## config.mk

```make
export PLATFORM = ihp-sg13g2
export DESIGN_NAME = core_ifetch_prefetch
export DESIGN_NICKNAME = d
export VERILOG_FILES = /design/src/rtl/core_ifetch_prefetch.sv
export SDC_FILE = /design/constraint.sdc
export NUM_CORES = 1
export LEC_CHECK = 0
export BUFFER_PORTS_ARGS = -buffer_cell sg13g2_buf_4
export CELL_PAD_IN_SITES_DETAIL_PLACEMENT = 0
export CELL_PAD_IN_SITES_GLOBAL_PLACEMENT = 1
export CORE_AREA = 18 18 431 228
export CTS_CLUSTER_SIZE = 4
export DETAILED_ROUTE_END_ITERATION = 16
export DIE_AREA = 0 0 449 246
export PLACE_DENSITY = 0.87
export SLEW_MARGIN = 10
export SYNTH_ARGS = -nofsm -noshare
export SYNTH_HDL_FRONTEND = slang
export SYNTH_SLANG_ARGS = --single-unit
```

## constraint.sdc

```tcl
create_clock -name i_clk -period 2 [get_ports i_clk]
set_input_delay 0.4 -clock i_clk [delete_from_list [all_inputs] [get_ports i_clk]]
set_output_delay 0.4 -clock i_clk [all_outputs]
set_load 0.02 [all_outputs]
```

## src/rtl/core_ifetch_prefetch.sv

```systemverilog
// core_ifetch_prefetch: RV32I sequential-prefetch instruction fetch front end.
// Issues AXI4-Lite reads ahead of decode, buffers returned words with their PCs,
// and supports FLUSH redirects that discard stale in-flight responses.
// Optional feature macro: IFETCH_ERR_EN (flag non-OKAY responses, halt issue until FLUSH).
module core_ifetch_prefetch #(
    parameter logic [31:0] PC_INIT         = 32'h0,
    parameter int unsigned AXI_AWIDTH      = 32,
    parameter int unsigned AXI_DWIDTH      = 32,
    parameter int unsigned FIFO_DEPTH      = 4,
    parameter int unsigned MAX_OUTSTANDING = 2
) (
    input  logic                  i_clk,
    input  logic                  i_nrst,
    output logic [AXI_AWIDTH-1:0] o_axi_araddr,
    output logic                  o_axi_arvalid,
    input  logic                  i_axi_arready,
    input  logic [AXI_DWIDTH-1:0] i_axi_rdata,
    input  logic [1:0]            i_axi_rresp,
    input  logic                  i_axi_rvalid,
    output logic                  o_axi_rready,
    output logic [31:0]           o_instr,
    output logic [31:0]           o_instr_pc,
    output logic                  o_instr_valid,
    input  logic                  i_instr_ready,
    output logic                  o_instr_err,
    input  logic                  i_flush,
    input  logic [31:0]           i_pc_next,
    output logic                  o_busy
);

    localparam int unsigned PW = $clog2(FIFO_DEPTH);
    localparam int unsigned CW = $clog2(FIFO_DEPTH) + 2;
    localparam logic [CW-1:0] DEPTH_C  = CW'(FIFO_DEPTH);
    localparam logic [CW-1:0] MAXOUT_C = CW'(MAX_OUTSTANDING);

    // architectural state
    logic [31:0]   r_fetch_pc;
    logic [31:0]   r_ar_pc;
    logic          r_arvalid;
    logic          r_ar_stale;
    logic          r_rready;
    logic [CW-1:0] r_out;
    logic [CW-1:0] r_disc;
    logic [CW-1:0] r_fifo_cnt;
    logic [PW-1:0] r_fifo_rd;
    logic [PW-1:0] r_fifo_wr;
    logic [PW-1:0] r_tag_rd;
    logic [PW-1:0] r_tag_wr;

    // storage (no reset needed: guarded by counters/pointers)
    logic [31:0]   r_fifo_data [FIFO_DEPTH];
    logic [31:0]   r_fifo_pc   [FIFO_DEPTH];
    logic [31:0]   r_tag_pc    [FIFO_DEPTH];

    // next-state and event wires
    logic          w_ar_hs;
    logic          w_hs_live;
    logic          w_hs_stale;
    logic          w_tag_push;
    logic          w_r_beat;
    logic          w_r_drop;
    logic          w_r_live;
    logic          w_push;
    logic          w_pop;
    logic          w_hold;
    logic          w_err_in;
    logic          w_halt_n;
    logic [31:0]   w_rdata;
    logic [31:0]   w_fetch_pc_n;
    logic [31:0]   w_ar_pc_n;
    logic          w_arvalid_n;
    logic          w_stale_n;
    logic [CW-1:0] w_out_n;
    logic [CW-1:0] w_disc_n;
    logic [CW-1:0] w_fifo_cnt_n;

    assign w_rdata    = i_axi_rdata[31:0];
    assign w_ar_hs    = r_arvalid & i_axi_arready;
    assign w_hs_live  = w_ar_hs & ~r_ar_stale;
    assign w_hs_stale = w_ar_hs & r_ar_stale;
    assign w_tag_push = w_hs_live & ~i_flush;
    assign w_r_beat   = i_axi_rvalid & r_rready;
    assign w_r_drop   = w_r_beat & (r_disc != '0);
    assign w_r_live   = w_r_beat & (r_disc == '0);
    assign w_push     = w_r_live & ~i_flush;
    assign w_pop      = o_instr_valid & i_instr_ready & ~i_flush;
    assign w_hold     = r_arvalid & ~i_axi_arready;

`ifdef IFETCH_ERR_EN
    logic r_halt;
    logic r_fifo_err [FIFO_DEPTH];

    assign w_err_in    = (i_axi_rresp != 2'b00);
    assign o_instr_err = o_instr_valid & r_fifo_err[r_fifo_rd];

    // issue halt: set by a buffered error beat, released by redirect
    always_ff @(posedge i_clk or negedge i_nrst) begin
        if (!i_nrst) begin
            r_halt <= 1'b0;
        end else begin
            r_halt <= w_halt_n;
        end
    end

    // error flag storage alongside each buffered word
    always_ff @(posedge i_clk) begin
        if (w_push) begin
            r_fifo_err[r_fifo_wr] <= w_err_in;
        end
    end
`else
    logic w_unused_rresp;

    assign w_unused_rresp = ^i_axi_rresp;
    assign w_err_in       = 1'b0;
    assign o_instr_err    = 1'b0;
`endif

    // next-state: credit counters, fetch address and AR issue decision
    always_comb begin
        w_out_n      = r_out + CW'(w_hs_live) - CW'(w_r_live);
        w_disc_n     = r_disc + CW'(w_hs_stale) - CW'(w_r_drop);
        w_fifo_cnt_n = r_fifo_cnt + CW'(w_push) - CW'(w_pop);
        w_fetch_pc_n = w_hs_live ? (r_fetch_pc + 32'd4) : r_fetch_pc;
        w_halt_n     = 1'b0;
        w_stale_n    = 1'b0;

`ifdef IFETCH_ERR_EN
        w_halt_n = r_halt | (w_push & w_err_in);
`endif

        // redirect: everything still in flight becomes discard credit
        if (i_flush) begin
            w_disc_n     = w_disc_n + w_out_n;
            w_out_n      = '0;
            w_fifo_cnt_n = '0;
            w_fetch_pc_n = i_pc_next;
            w_halt_n     = 1'b0;
        end

        // a pending AR stays stable; a flush while pending marks it stale
        if (w_hold) begin
            w_stale_n   = r_ar_stale | i_flush;
            w_arvalid_n = 1'b1;
            w_ar_pc_n   = r_ar_pc;
        end else begin
            w_arvalid_n = ~w_halt_n
                        & ((w_fifo_cnt_n + w_out_n + w_disc_n) < DEPTH_C)
                        & (w_out_n < MAXOUT_C);
            w_ar_pc_n   = w_fetch_pc_n;
        end
    end

    // state register with async reset
    always_ff @(posedge i_clk or negedge i_nrst) begin
        if (!i_nrst) begin
            r_fetch_pc <= PC_INIT;
            r_ar_pc    <= PC_INIT;
            r_arvalid  <= 1'b0;
            r_ar_stale <= 1'b0;
            r_rready   <= 1'b0;
            r_out      <= '0;
            r_disc     <= '0;
            r_fifo_cnt <= '0;
            r_fifo_rd  <= '0;
            r_fifo_wr  <= '0;
            r_tag_rd   <= '0;
            r_tag_wr   <= '0;
        end else begin
            r_fetch_pc <= w_fetch_pc_n;
            r_ar_pc    <= w_ar_pc_n;
            r_arvalid  <= w_arvalid_n;
            r_ar_stale <= w_stale_n;
            r_rready   <= 1'b1;
            r_out      <= w_out_n;
            r_disc     <= w_disc_n;
            r_fifo_cnt <= w_fifo_cnt_n;
            if (i_flush) begin
                r_fifo_rd <= '0;
                r_fifo_wr <= '0;
                r_tag_rd  <= '0;
                r_tag_wr  <= '0;
            end else begin
                if (w_push)     r_fifo_wr <= r_fifo_wr + PW'(1);
                if (w_pop)      r_fifo_rd <= r_fifo_rd + PW'(1);
                if (w_tag_push) r_tag_wr  <= r_tag_wr + PW'(1);
                if (w_push)     r_tag_rd  <= r_tag_rd + PW'(1);
            end
        end
    end

    // tag queue of issued PCs and instruction buffer payload
    always_ff @(posedge i_clk) begin
        if (w_tag_push) begin
            r_tag_pc[r_tag_wr] <= r_ar_pc;
        end
        if (w_push) begin
            r_fifo_data[r_fifo_wr] <= w_rdata;
            r_fifo_pc[r_fifo_wr]   <= r_tag_pc[r_tag_rd];
        end
    end

    assign o_axi_araddr  = AXI_AWIDTH'(r_ar_pc);
    assign o_axi_arvalid = r_arvalid;
    assign o_axi_rready  = r_rready;
    assign o_instr       = r_fifo_data[r_fifo_rd];
    assign o_instr_pc    = r_fifo_pc[r_fifo_rd];
    assign o_instr_valid = (r_fifo_cnt != '0);
    assign o_busy        = (r_out != '0) | (r_disc != '0);

endmodule

```

==> results of run 1 <==
-- layout by cell type, fill, tap and decap left out, types with 5 or more instances in the layout --
cell type / instances
sg13g2_buf_4: 197
sg13g2_nand4_1: 7
sg13g2_buf_2: 47
sg13g2_inv_1: 22
sg13g2_xor2_1: 21
sg13g2_buf_16: 177
sg13g2_nand2_2: 5
sg13g2_dfrbpq_1: 467
sg13g2_nand2_1: 47
sg13g2_nor3_1: 8
sg13g2_mux4_1: 96
sg13g2_and3_1: 5
sg13g2_xnor2_1: 39
sg13g2_nor2_2: 5
sg13g2_buf_8: 20
sg13g2_o21ai_1: 42
sg13g2_a21oi_1: 9
sg13g2_tiehi: 385
sg13g2_nand3_1: 15
sg13g2_nand3b_1: 7
sg13g2_mux2_1: 424
sg13g2_nor3_2: 5
sg13g2_nor4_1: 11
sg13g2_a22oi_1: 9
sg13g2_nor2_1: 36
sg13g2_buf_1: 169
sg13g2_and2_1: 7
sg13g2_nand2b_1: 5
-- flip-flops by register name (all words and copies together), names as in the netlist, 4 cells and up --
signal / flops
r_fifo_data: 128
r_fifo_pc: 128
r_tag_pc: 128
o_axi_araddr: 32
r_fetch_pc: 32
r_disc: 4
r_fifo_cnt: 4
r_out: 4
-- power by group through the flow --
stage	clock network, uW	logic [uW]	registers, uW
after global routing	17700	5260	15800
final	17100	4860	15700
after CTS	17200	4820	15700
after floorplan	0	3160	15500
after detailed placement	0	4760	15800
after global placement	0	4680	15700
-- critical path: cells and delay by family, from the launching register on --
family,cells,cell delay [ns]
AOI/OAI and AO/OA,4,0.44
buffers and inverters,2,0.21
muxes,2,0.36
DFF,1,0.20
xor gates and xnor gates,2,0.25
and+or+nand+nor,2,0.38
-- metrics by stage --
step,util,worst slack [ns],hold WS [ns]
after CTS,0.622,0.00170,0.153
after global routing,0.626,-0.136,0.170
after detailed placement,0.528,-0.200,0.309
after global placement,0.528,-0.152,0.308
final,0.626,0.0220,0.204
after floorplan,-,-0.0257,0.299
-- routing by layer --
layer,part of all wire,global-route usage
Metal4,0.0086,0.000228
Metal3,0.47,0.153
Metal2,0.53,0.207
Metal5,0,0
-- repair_timing --
action,CTS,global route
pin swaps,6,28
setup buffers,4,19
endpoints found under the setup margin,47,36
resized for setup,3,34
-- final cells by class --
type / instances / share of cell area
clock buffers: 177 / 0.150
repair buffers: 433 / 0.0929
inverters: 22 / 0.00227
flip-flops and latches: 471 / 0.430
clock inverters: 1 / 0.000101
tie cells: 386 / 0.0522
multi-input cells: 830 / 0.273
-- worst paths after layout --
path                                     startpoint                      endpoint  depth (start not counted)
max reg2reg                     r_disc[2]$_DFF_PN0_       o_axi_arvalid$_DFF_PN0_                         12
min                                   i_pc_next[31]      r_fetch_pc[31]$_DFF_PN0_                          3
min in group asynchronous                    i_nrst       r_fetch_pc[7]$_DFF_PN0_                          1
max in group asynchronous                    i_nrst  o_axi_araddr[22]$_DFFE_PN0N_                          3
min reg2reg                r_tag_pc[2][2]$_DFFE_PP_      r_tag_pc[2][2]$_DFFE_PP_                          1
max                             r_disc[2]$_DFF_PN0_       o_axi_arvalid$_DFF_PN0_                         12
-- cell families after synthesis --
group,after synthesis
muxes,520
DFF,471
xor gates and xnor gates,60
buffers and inverters,177
and+or+nand+nor,181
AOI/OAI and AO/OA,69
other,2
==> impl_summary.log, run 1 <==
[metrics] multiplexer area fraction after synthesis: 0.292
[metrics] cells traversed along the worst timing path: buf_4, or4_1, buf_4, o21ai_1, o21ai_1, mux2_1, xnor2_1, xnor2_1, o21ai_1, nand3b_1, mux2_1, o21ai_1
[metrics] half-perimeter wire length of the detailed placement result: approximately 56 mm
[metrics] share of the clock period used by the worst path after layout: 0.989
[metrics] Crit path arrival time: around 2.2 ns
[metrics] xor-xnor portion of the synthesized cell area: 0.0224
[metrics] Maximum Capacitance Violations: 0
[metrics] multi-input logic area: between 10,000 and 15,000 um^2
[metrics] synthesized cell area: roughly 40,000 um^2
[metrics] Metal4 wire len: about 650 um
[metrics] Synth Register Bits: about 470
[metrics] overall routed net length: 75.7 mm
[metrics] RSZ-0062 raised after global routing: true
[metrics] Metal2 wire length: between 30 and 40 mm
[metrics] Final Max Slew Viols: 0
[metrics] leakage power summed over all cells: 2.52 uW
[metrics] Fin Clk Skew: ~0.008 ns
[metrics] number of different library cells in the post-synthesis netlist: 35
[metrics] placed instance area: 45,300 um^2
[metrics] simple logic cell fraction of the synthesized area: 0.0419
[metrics] Net Sw Frac: 0.191
[metrics] predominant post-synthesis flop cell: sg13g2_dfrbpq_1
[metrics] number of global-route vias before repair: ~15,000
[metrics] number of instances in the synthesized netlist: approximately 1,500
[metrics] detail-routed via count per cell: just under 6
[metrics] status: finished with violations
[metrics] CTS tree: built
[metrics] footprint of the flip-flops and latches: roughly 23,000 um^2
[metrics] Vert. Die Dim: between 200 and 250 um
[metrics] class of the tightest hold or removal check: input pin to register
[metrics] Peak VDD IR: between 7 and 8 mV
[metrics] net count of the finished layout: 2,383
[metrics] post-route minimum period: a little under 2 ns
[metrics] final instance count without filler cells: around 2,300
[metrics] relative area change from synthesis to final layout: 37.8%
[metrics] clock-pin slew on the worst setup and hold paths: ~0.020 ns
[metrics] total number of vias: between 10,000 and 15,000
[metrics] max-fanout violation count: 1
[metrics] number of antenna violations at the first check in global routing: 0
[metrics] proportion of netlist area held by the largest area contributor: 0.593
[metrics] count of placed standard cells including taps: between 2,000 and 2,500
[metrics] placer's final routability congestion estimate: between 0.4 and 0.5
[metrics] count of antenna-violating nets left after detailed routing: 0
[metrics] clock power share: 0.455
[metrics] std cell rows: between 50 and 60
[metrics] setup slack, reg-to-reg: roughly 0.022 ns
[metrics] CTS hold repair buffers: 0
[metrics] Internal Power: 30,500 uW
[metrics] critical path fanouts, max: 8
[metrics] main combinational cell family by area after synthesis: multiplexers
[metrics] total global routing track utilization: 0.0889
[metrics] initial cell density of the core: 0.454
[metrics] final non-filler cell area: 53,600 um^2
[metrics] Crit-path slowest cell: sg13g2_or4_1
[metrics] highest clock rate: a little over 500 MHz
[metrics] Yosys top cell by area: sg13g2_dfrbpq_1
[metrics] synthesized area per cell: roughly 26 um^2
[metrics] top cells by area in the synthesized netlist: sg13g2_dfrbpq_1, sg13g2_mux2_1, sg13g2_mux4_1
[metrics] Total Die Area: 110,000 um^2
[metrics] insertion delay of the later-clocked pin in the worst-skew pair: around 0.38 ns
[metrics] number of violations reported at the end of detailed-routing iteration 0: roughly 560
[metrics] pwr dens: between 700 and 800 nW/um^2
[metrics] clock buffer count from CTS: about 170
[metrics] sw power: 7190 uW
[metrics] Worst slew margin: 0.864
[metrics] Crit path top cell by count: sg13g2_o21ai_1
[metrics] synth cell count leaders: sg13g2_dfrbpq_1, sg13g2_mux2_1, sg13g2_buf_1, sg13g2_mux4_1, sg13g2_nand2_1
[metrics] Metal3 wire len: around 35 mm
[metrics] total negative slack: 0 ns
[metrics] I/O Buffers: approximately 170
[metrics] post-layout total power: 37,700 uW
[metrics] Longest Clk Path Bufs: 4
[metrics] H-tree depth: 5
[metrics] pin count of the biggest net entering global routing: 17
[metrics] violations in the final reports: max-fanout violations
[metrics] setup violation total in the final timing report: 0
[metrics] total clock sinks: ~470
[metrics] transition at the pin with the smallest max-transition slack: between 0.3 and 0.4 ns
[metrics] DRC violations left: 0
[metrics] # fillers: about 3,800
[metrics] cell chosen for the clock root: sg13g2_buf_16
[metrics] number of detailed-routing iterations run before antenna repair: 4
[metrics] area of the core region: around 86,000 um^2
[metrics] average routed wire per standard cell: around 33 um
[metrics] tapcell count: 0
[metrics] Worst Setup End Kind: register
[metrics] fraction of layout cells with a size suffix above 1: 0.203
[metrics] count of yosys warnings during synthesis: 1
[metrics] global-route wire length before repair: around 120 mm
[metrics] leftover overflow at the end of global routing: 0
[metrics] part of the Yosys area used for sequential elements: 0.593
[metrics] CP Class: register to register
[metrics] count of endpoints failing hold in the final timing report: 0
[metrics] top-level I/O count: 173
[metrics] Setup crit start kind: register
[metrics] relative contribution of sequential cells to total power: 0.416
[metrics] CP peak stage delay: 0.25 ns
[metrics] synthesized-area fraction occupied by ao, oa, aoi and oai cells: 0.0173
[metrics] portion of total power attributed to combinational logic: 0.129
[metrics] cell with the most instances after synthesis: sg13g2_dfrbpq_1
[metrics] critical path data required time: around 2.3 ns
[metrics] Die X-Extent: between 400 and 500 um
[metrics] antenna diode instance count: 0
(Power assumes the default switching activity.)
==> inputs of run 2 (changes only) <==
--- a/config.mk
+++ b/config.mk
@@ -13,6 +13,7 @@
 export DETAILED_ROUTE_END_ITERATION = 16
 export DIE_AREA = 0 0 449 246
 export PLACE_DENSITY = 0.87
+export REMOVE_ABC_BUFFERS = 1
 export SLEW_MARGIN = 10
 export SYNTH_ARGS = -nofsm -noshare
 export SYNTH_HDL_FRONTEND = slang
==> run 2 against run 1 <==
Routed wire length increased by 0.84%. Via count fell by 0.34%. Total power decreased by 0.39%. Die area did not move. Global-route usage is essentially flat. Final area increased by 0.20%. Combinational power fell by 2%. The run ends with max-fanout violations, negative setup slack unresolved.
==> impl_summary.log, run 2 (same netlist as run 1, synthesis figures left out) <==
[metrics] status: finished with violations
[metrics] violations in the final reports: max-fanout violations, negative setup slack
[metrics] cells traversed along the worst timing path: nand3b_1, buf_2, nor4_2, nand4_1, buf_4, nor3_2, nand3_1, buf_4, buf_1, nor3_2, nand2_1, xor2_1, o21ai_1, mux2_1
[metrics] post-placement worst setup slack: -0.266 ns
[metrics] H-tree depth: 5
[metrics] Worst Setup End Kind: register
[metrics] Worst slew margin: 0.855
[metrics] most frequent standard cell in the layout excluding fill and tap cells: sg13g2_dfrbpq_1
[metrics] Longest Clk Path Bufs: 4
[metrics] cell chosen for the clock root: sg13g2_buf_16
[metrics] share of the clock period used by the worst path after layout: 1.01
[metrics] worst hold slack: between 0.2 and 0.25 ns
[metrics] count of antenna-violating nets left after detailed routing: 0
[metrics] initial cell density of the core: 0.454
[metrics] fin worst setup slack: -0.0108 ns
[metrics] std cell rows: 55
[metrics] Total Die Area: 110,000 um^2
[metrics] Final Max Slew Viols: 0
[metrics] number of global-route vias before repair: roughly 15,000
[metrics] area of the core region: 85,700 um^2
[metrics] Die X-Extent: ~450 um
[metrics] count of endpoints failing hold in the final timing report: 0
[metrics] number of violations reported at the end of detailed-routing iteration 0: around 570
[metrics] CTS tree: built
[metrics] I/O Buffers: 169
[metrics] highest-count cells in the layout ignoring fill and taps: sg13g2_dfrbpq_1, sg13g2_mux2_1, sg13g2_tiehi
[metrics] Maximum Capacitance Violations: 0
[metrics] transition at the pin with the smallest max-transition slack: about 0.36 ns
[metrics] final instance count without filler cells: about 2,300
[metrics] relative area change from synthesis to final layout: 38.1%
[metrics] pin count of the biggest net entering global routing: 17
[metrics] Vert. Die Dim: 246 um
[metrics] setup violation total in the final timing report: 1
[metrics] clock-pin slew on the worst setup and hold paths: roughly 0.020 ns
[metrics] total negative slack: -0.0108 ns
[metrics] leftover overflow at the end of global routing: 0
[metrics] top-level I/O count: 173
[metrics] antenna diode instance count: 0
[metrics] max-fanout violation count: 1
[metrics] post-route minimum period: between 2 and 2.5 ns
[metrics] placer's final routability congestion estimate: 0.482
[metrics] critical path data required time: about 2.3 ns
[metrics] detail-routed via count per cell: between 5 and 6
[metrics] class of the tightest hold or removal check: input pin to register
[metrics] total global routing track utilization: 0.0891
[metrics] CP peak stage delay: between 0.15 and 0.2 ns
[metrics] Fin Clk Skew: between 0.01 and 0.015 ns
[metrics] Crit-path slowest cell: sg13g2_dfrbpq_2
[metrics] average routed wire per standard cell: around 33 um
[metrics] RSZ-0062 raised after global routing: true
[metrics] net count of the finished layout: between 2,000 and 2,500
[metrics] fraction of layout cells with a size suffix above 1: 0.203
[metrics] CP Class: register to register
[metrics] tapcell count: 0
[metrics] total number of vias: 13,500
[metrics] overall routed net length: 76.4 mm
[metrics] number of antenna violations at the first check in global routing: 0
[metrics] Final Util: 0.627
[metrics] count of placed standard cells including taps: between 2,000 and 2,500
[metrics] total clock sinks: between 400 and 500
[metrics] insertion delay of the later-clocked pin in the worst-skew pair: about 0.38 ns
[metrics] leakage power summed over all cells: approximately 2.5 uW
[metrics] DRC violations left: 0
[metrics] Crit path arrival time: 2.27 ns
[metrics] Setup crit start kind: register
[metrics] global-route wire length before repair: approximately 120 mm
[metrics] number of detailed-routing iterations run before antenna repair: 4
[metrics] clock buffer count from CTS: about 170
[metrics] pwr dens: around 700 nW/um^2
[metrics] half-perimeter wire length of the detailed placement result: 55.3 mm
[metrics] highest clock rate: between 400 and 500 MHz
[metrics] Largest regs: r_fifo_data: 128 flops, r_fifo_pc: 128 flops, r_tag_pc: 128 flops
[metrics] critical path fanouts, max: 4
[metrics] Peak VDD IR: approximately 11 mV
-- run 2: cell count changes in the layout (fill, tap and decap cells not counted), sizes merged --
cell / previous run / this run
buf: 610 / 586
-- run 2: routing by layer --
layer / track usage / wire [um] / up-vias
Metal1: - / - / 7063
Metal2: 0.207 / 40100 / 6283
Metal4: 0.0000379 / 502 / 0
Metal3: 0.154 / 35800 / 114
Metal5: 0 / 0 / -
-- run 2: per-stage QoR --
| stage | power [uW] | area [um^2] |
|---|---|---|
| finish | 37500 | 53700 |
| global route | 38600 | 53700 |
| CTS | 37700 | 53600 |
| detailed placement | 20500 | 45500 |
| global placement | 20300 | 45500 |
| floorplan | 18600 | 40500 |
-- run 2: power by group --
group / switching [uW] / internal [uW] / total (uW)
Combinational: 2060 / 2680 / 4740
Clock: 4300 / 12800 / 17100
Sequential: 742 / 14900 / 15700
Total: 7100 / 30400 / 37500
-- run 2: layout make-up --
cell class	instances	area [um^2]
repair buffers	409	5140
inverters	22	120
multi-input cells	830	14600
flip-flops and latches	471	23100
tie cells	386	2800
clock buffers	177	8030
clock inverters	1	5.44
fillers	3748	32000
-- run 2: final timing paths --
check	startpoint	to	slack, ns	cells past startpoint
worst max register to register	r_ar_stale$_DFF_PN0_	o_axi_araddr[20]$_DFFE_PN0N_	-0.01	14
worst max-delay path	r_ar_stale$_DFF_PN0_	o_axi_araddr[20]$_DFFE_PN0N_	-0.01	14
worst min register to register	r_fifo_pc[3][20]$_DFFE_PP_	r_fifo_pc[3][20]$_DFFE_PP_	0.31	1
max in group asynchronous	i_nrst	o_axi_araddr[27]$_DFFE_PN0N_	1.19	3
worst min-delay path	i_pc_next[31]	r_fetch_pc[31]$_DFF_PN0_	0.21	3
min in group asynchronous	i_nrst	r_fetch_pc[6]$_DFF_PN0_	0.26	1
-- run 2: what timing repair did --
item                                    CTS  global route
endpoints found under the setup margin   21            35
gates resized for setup                   5             9
setup buffers                             3            15
pin swaps                                 5            18
hold buffers                              0             0
-- run 2: critical path, delay by kind of cell, from the launching register on --
kind,cells,cell delay (ns)
and+or+nand+nor,7,0.90
buffers and inverters,4,0.46
DFF,1,0.19
AOI/OAI and AO/OA,1,0.12
muxes,1,0.12
xor gates and xnor gates,1,0.10
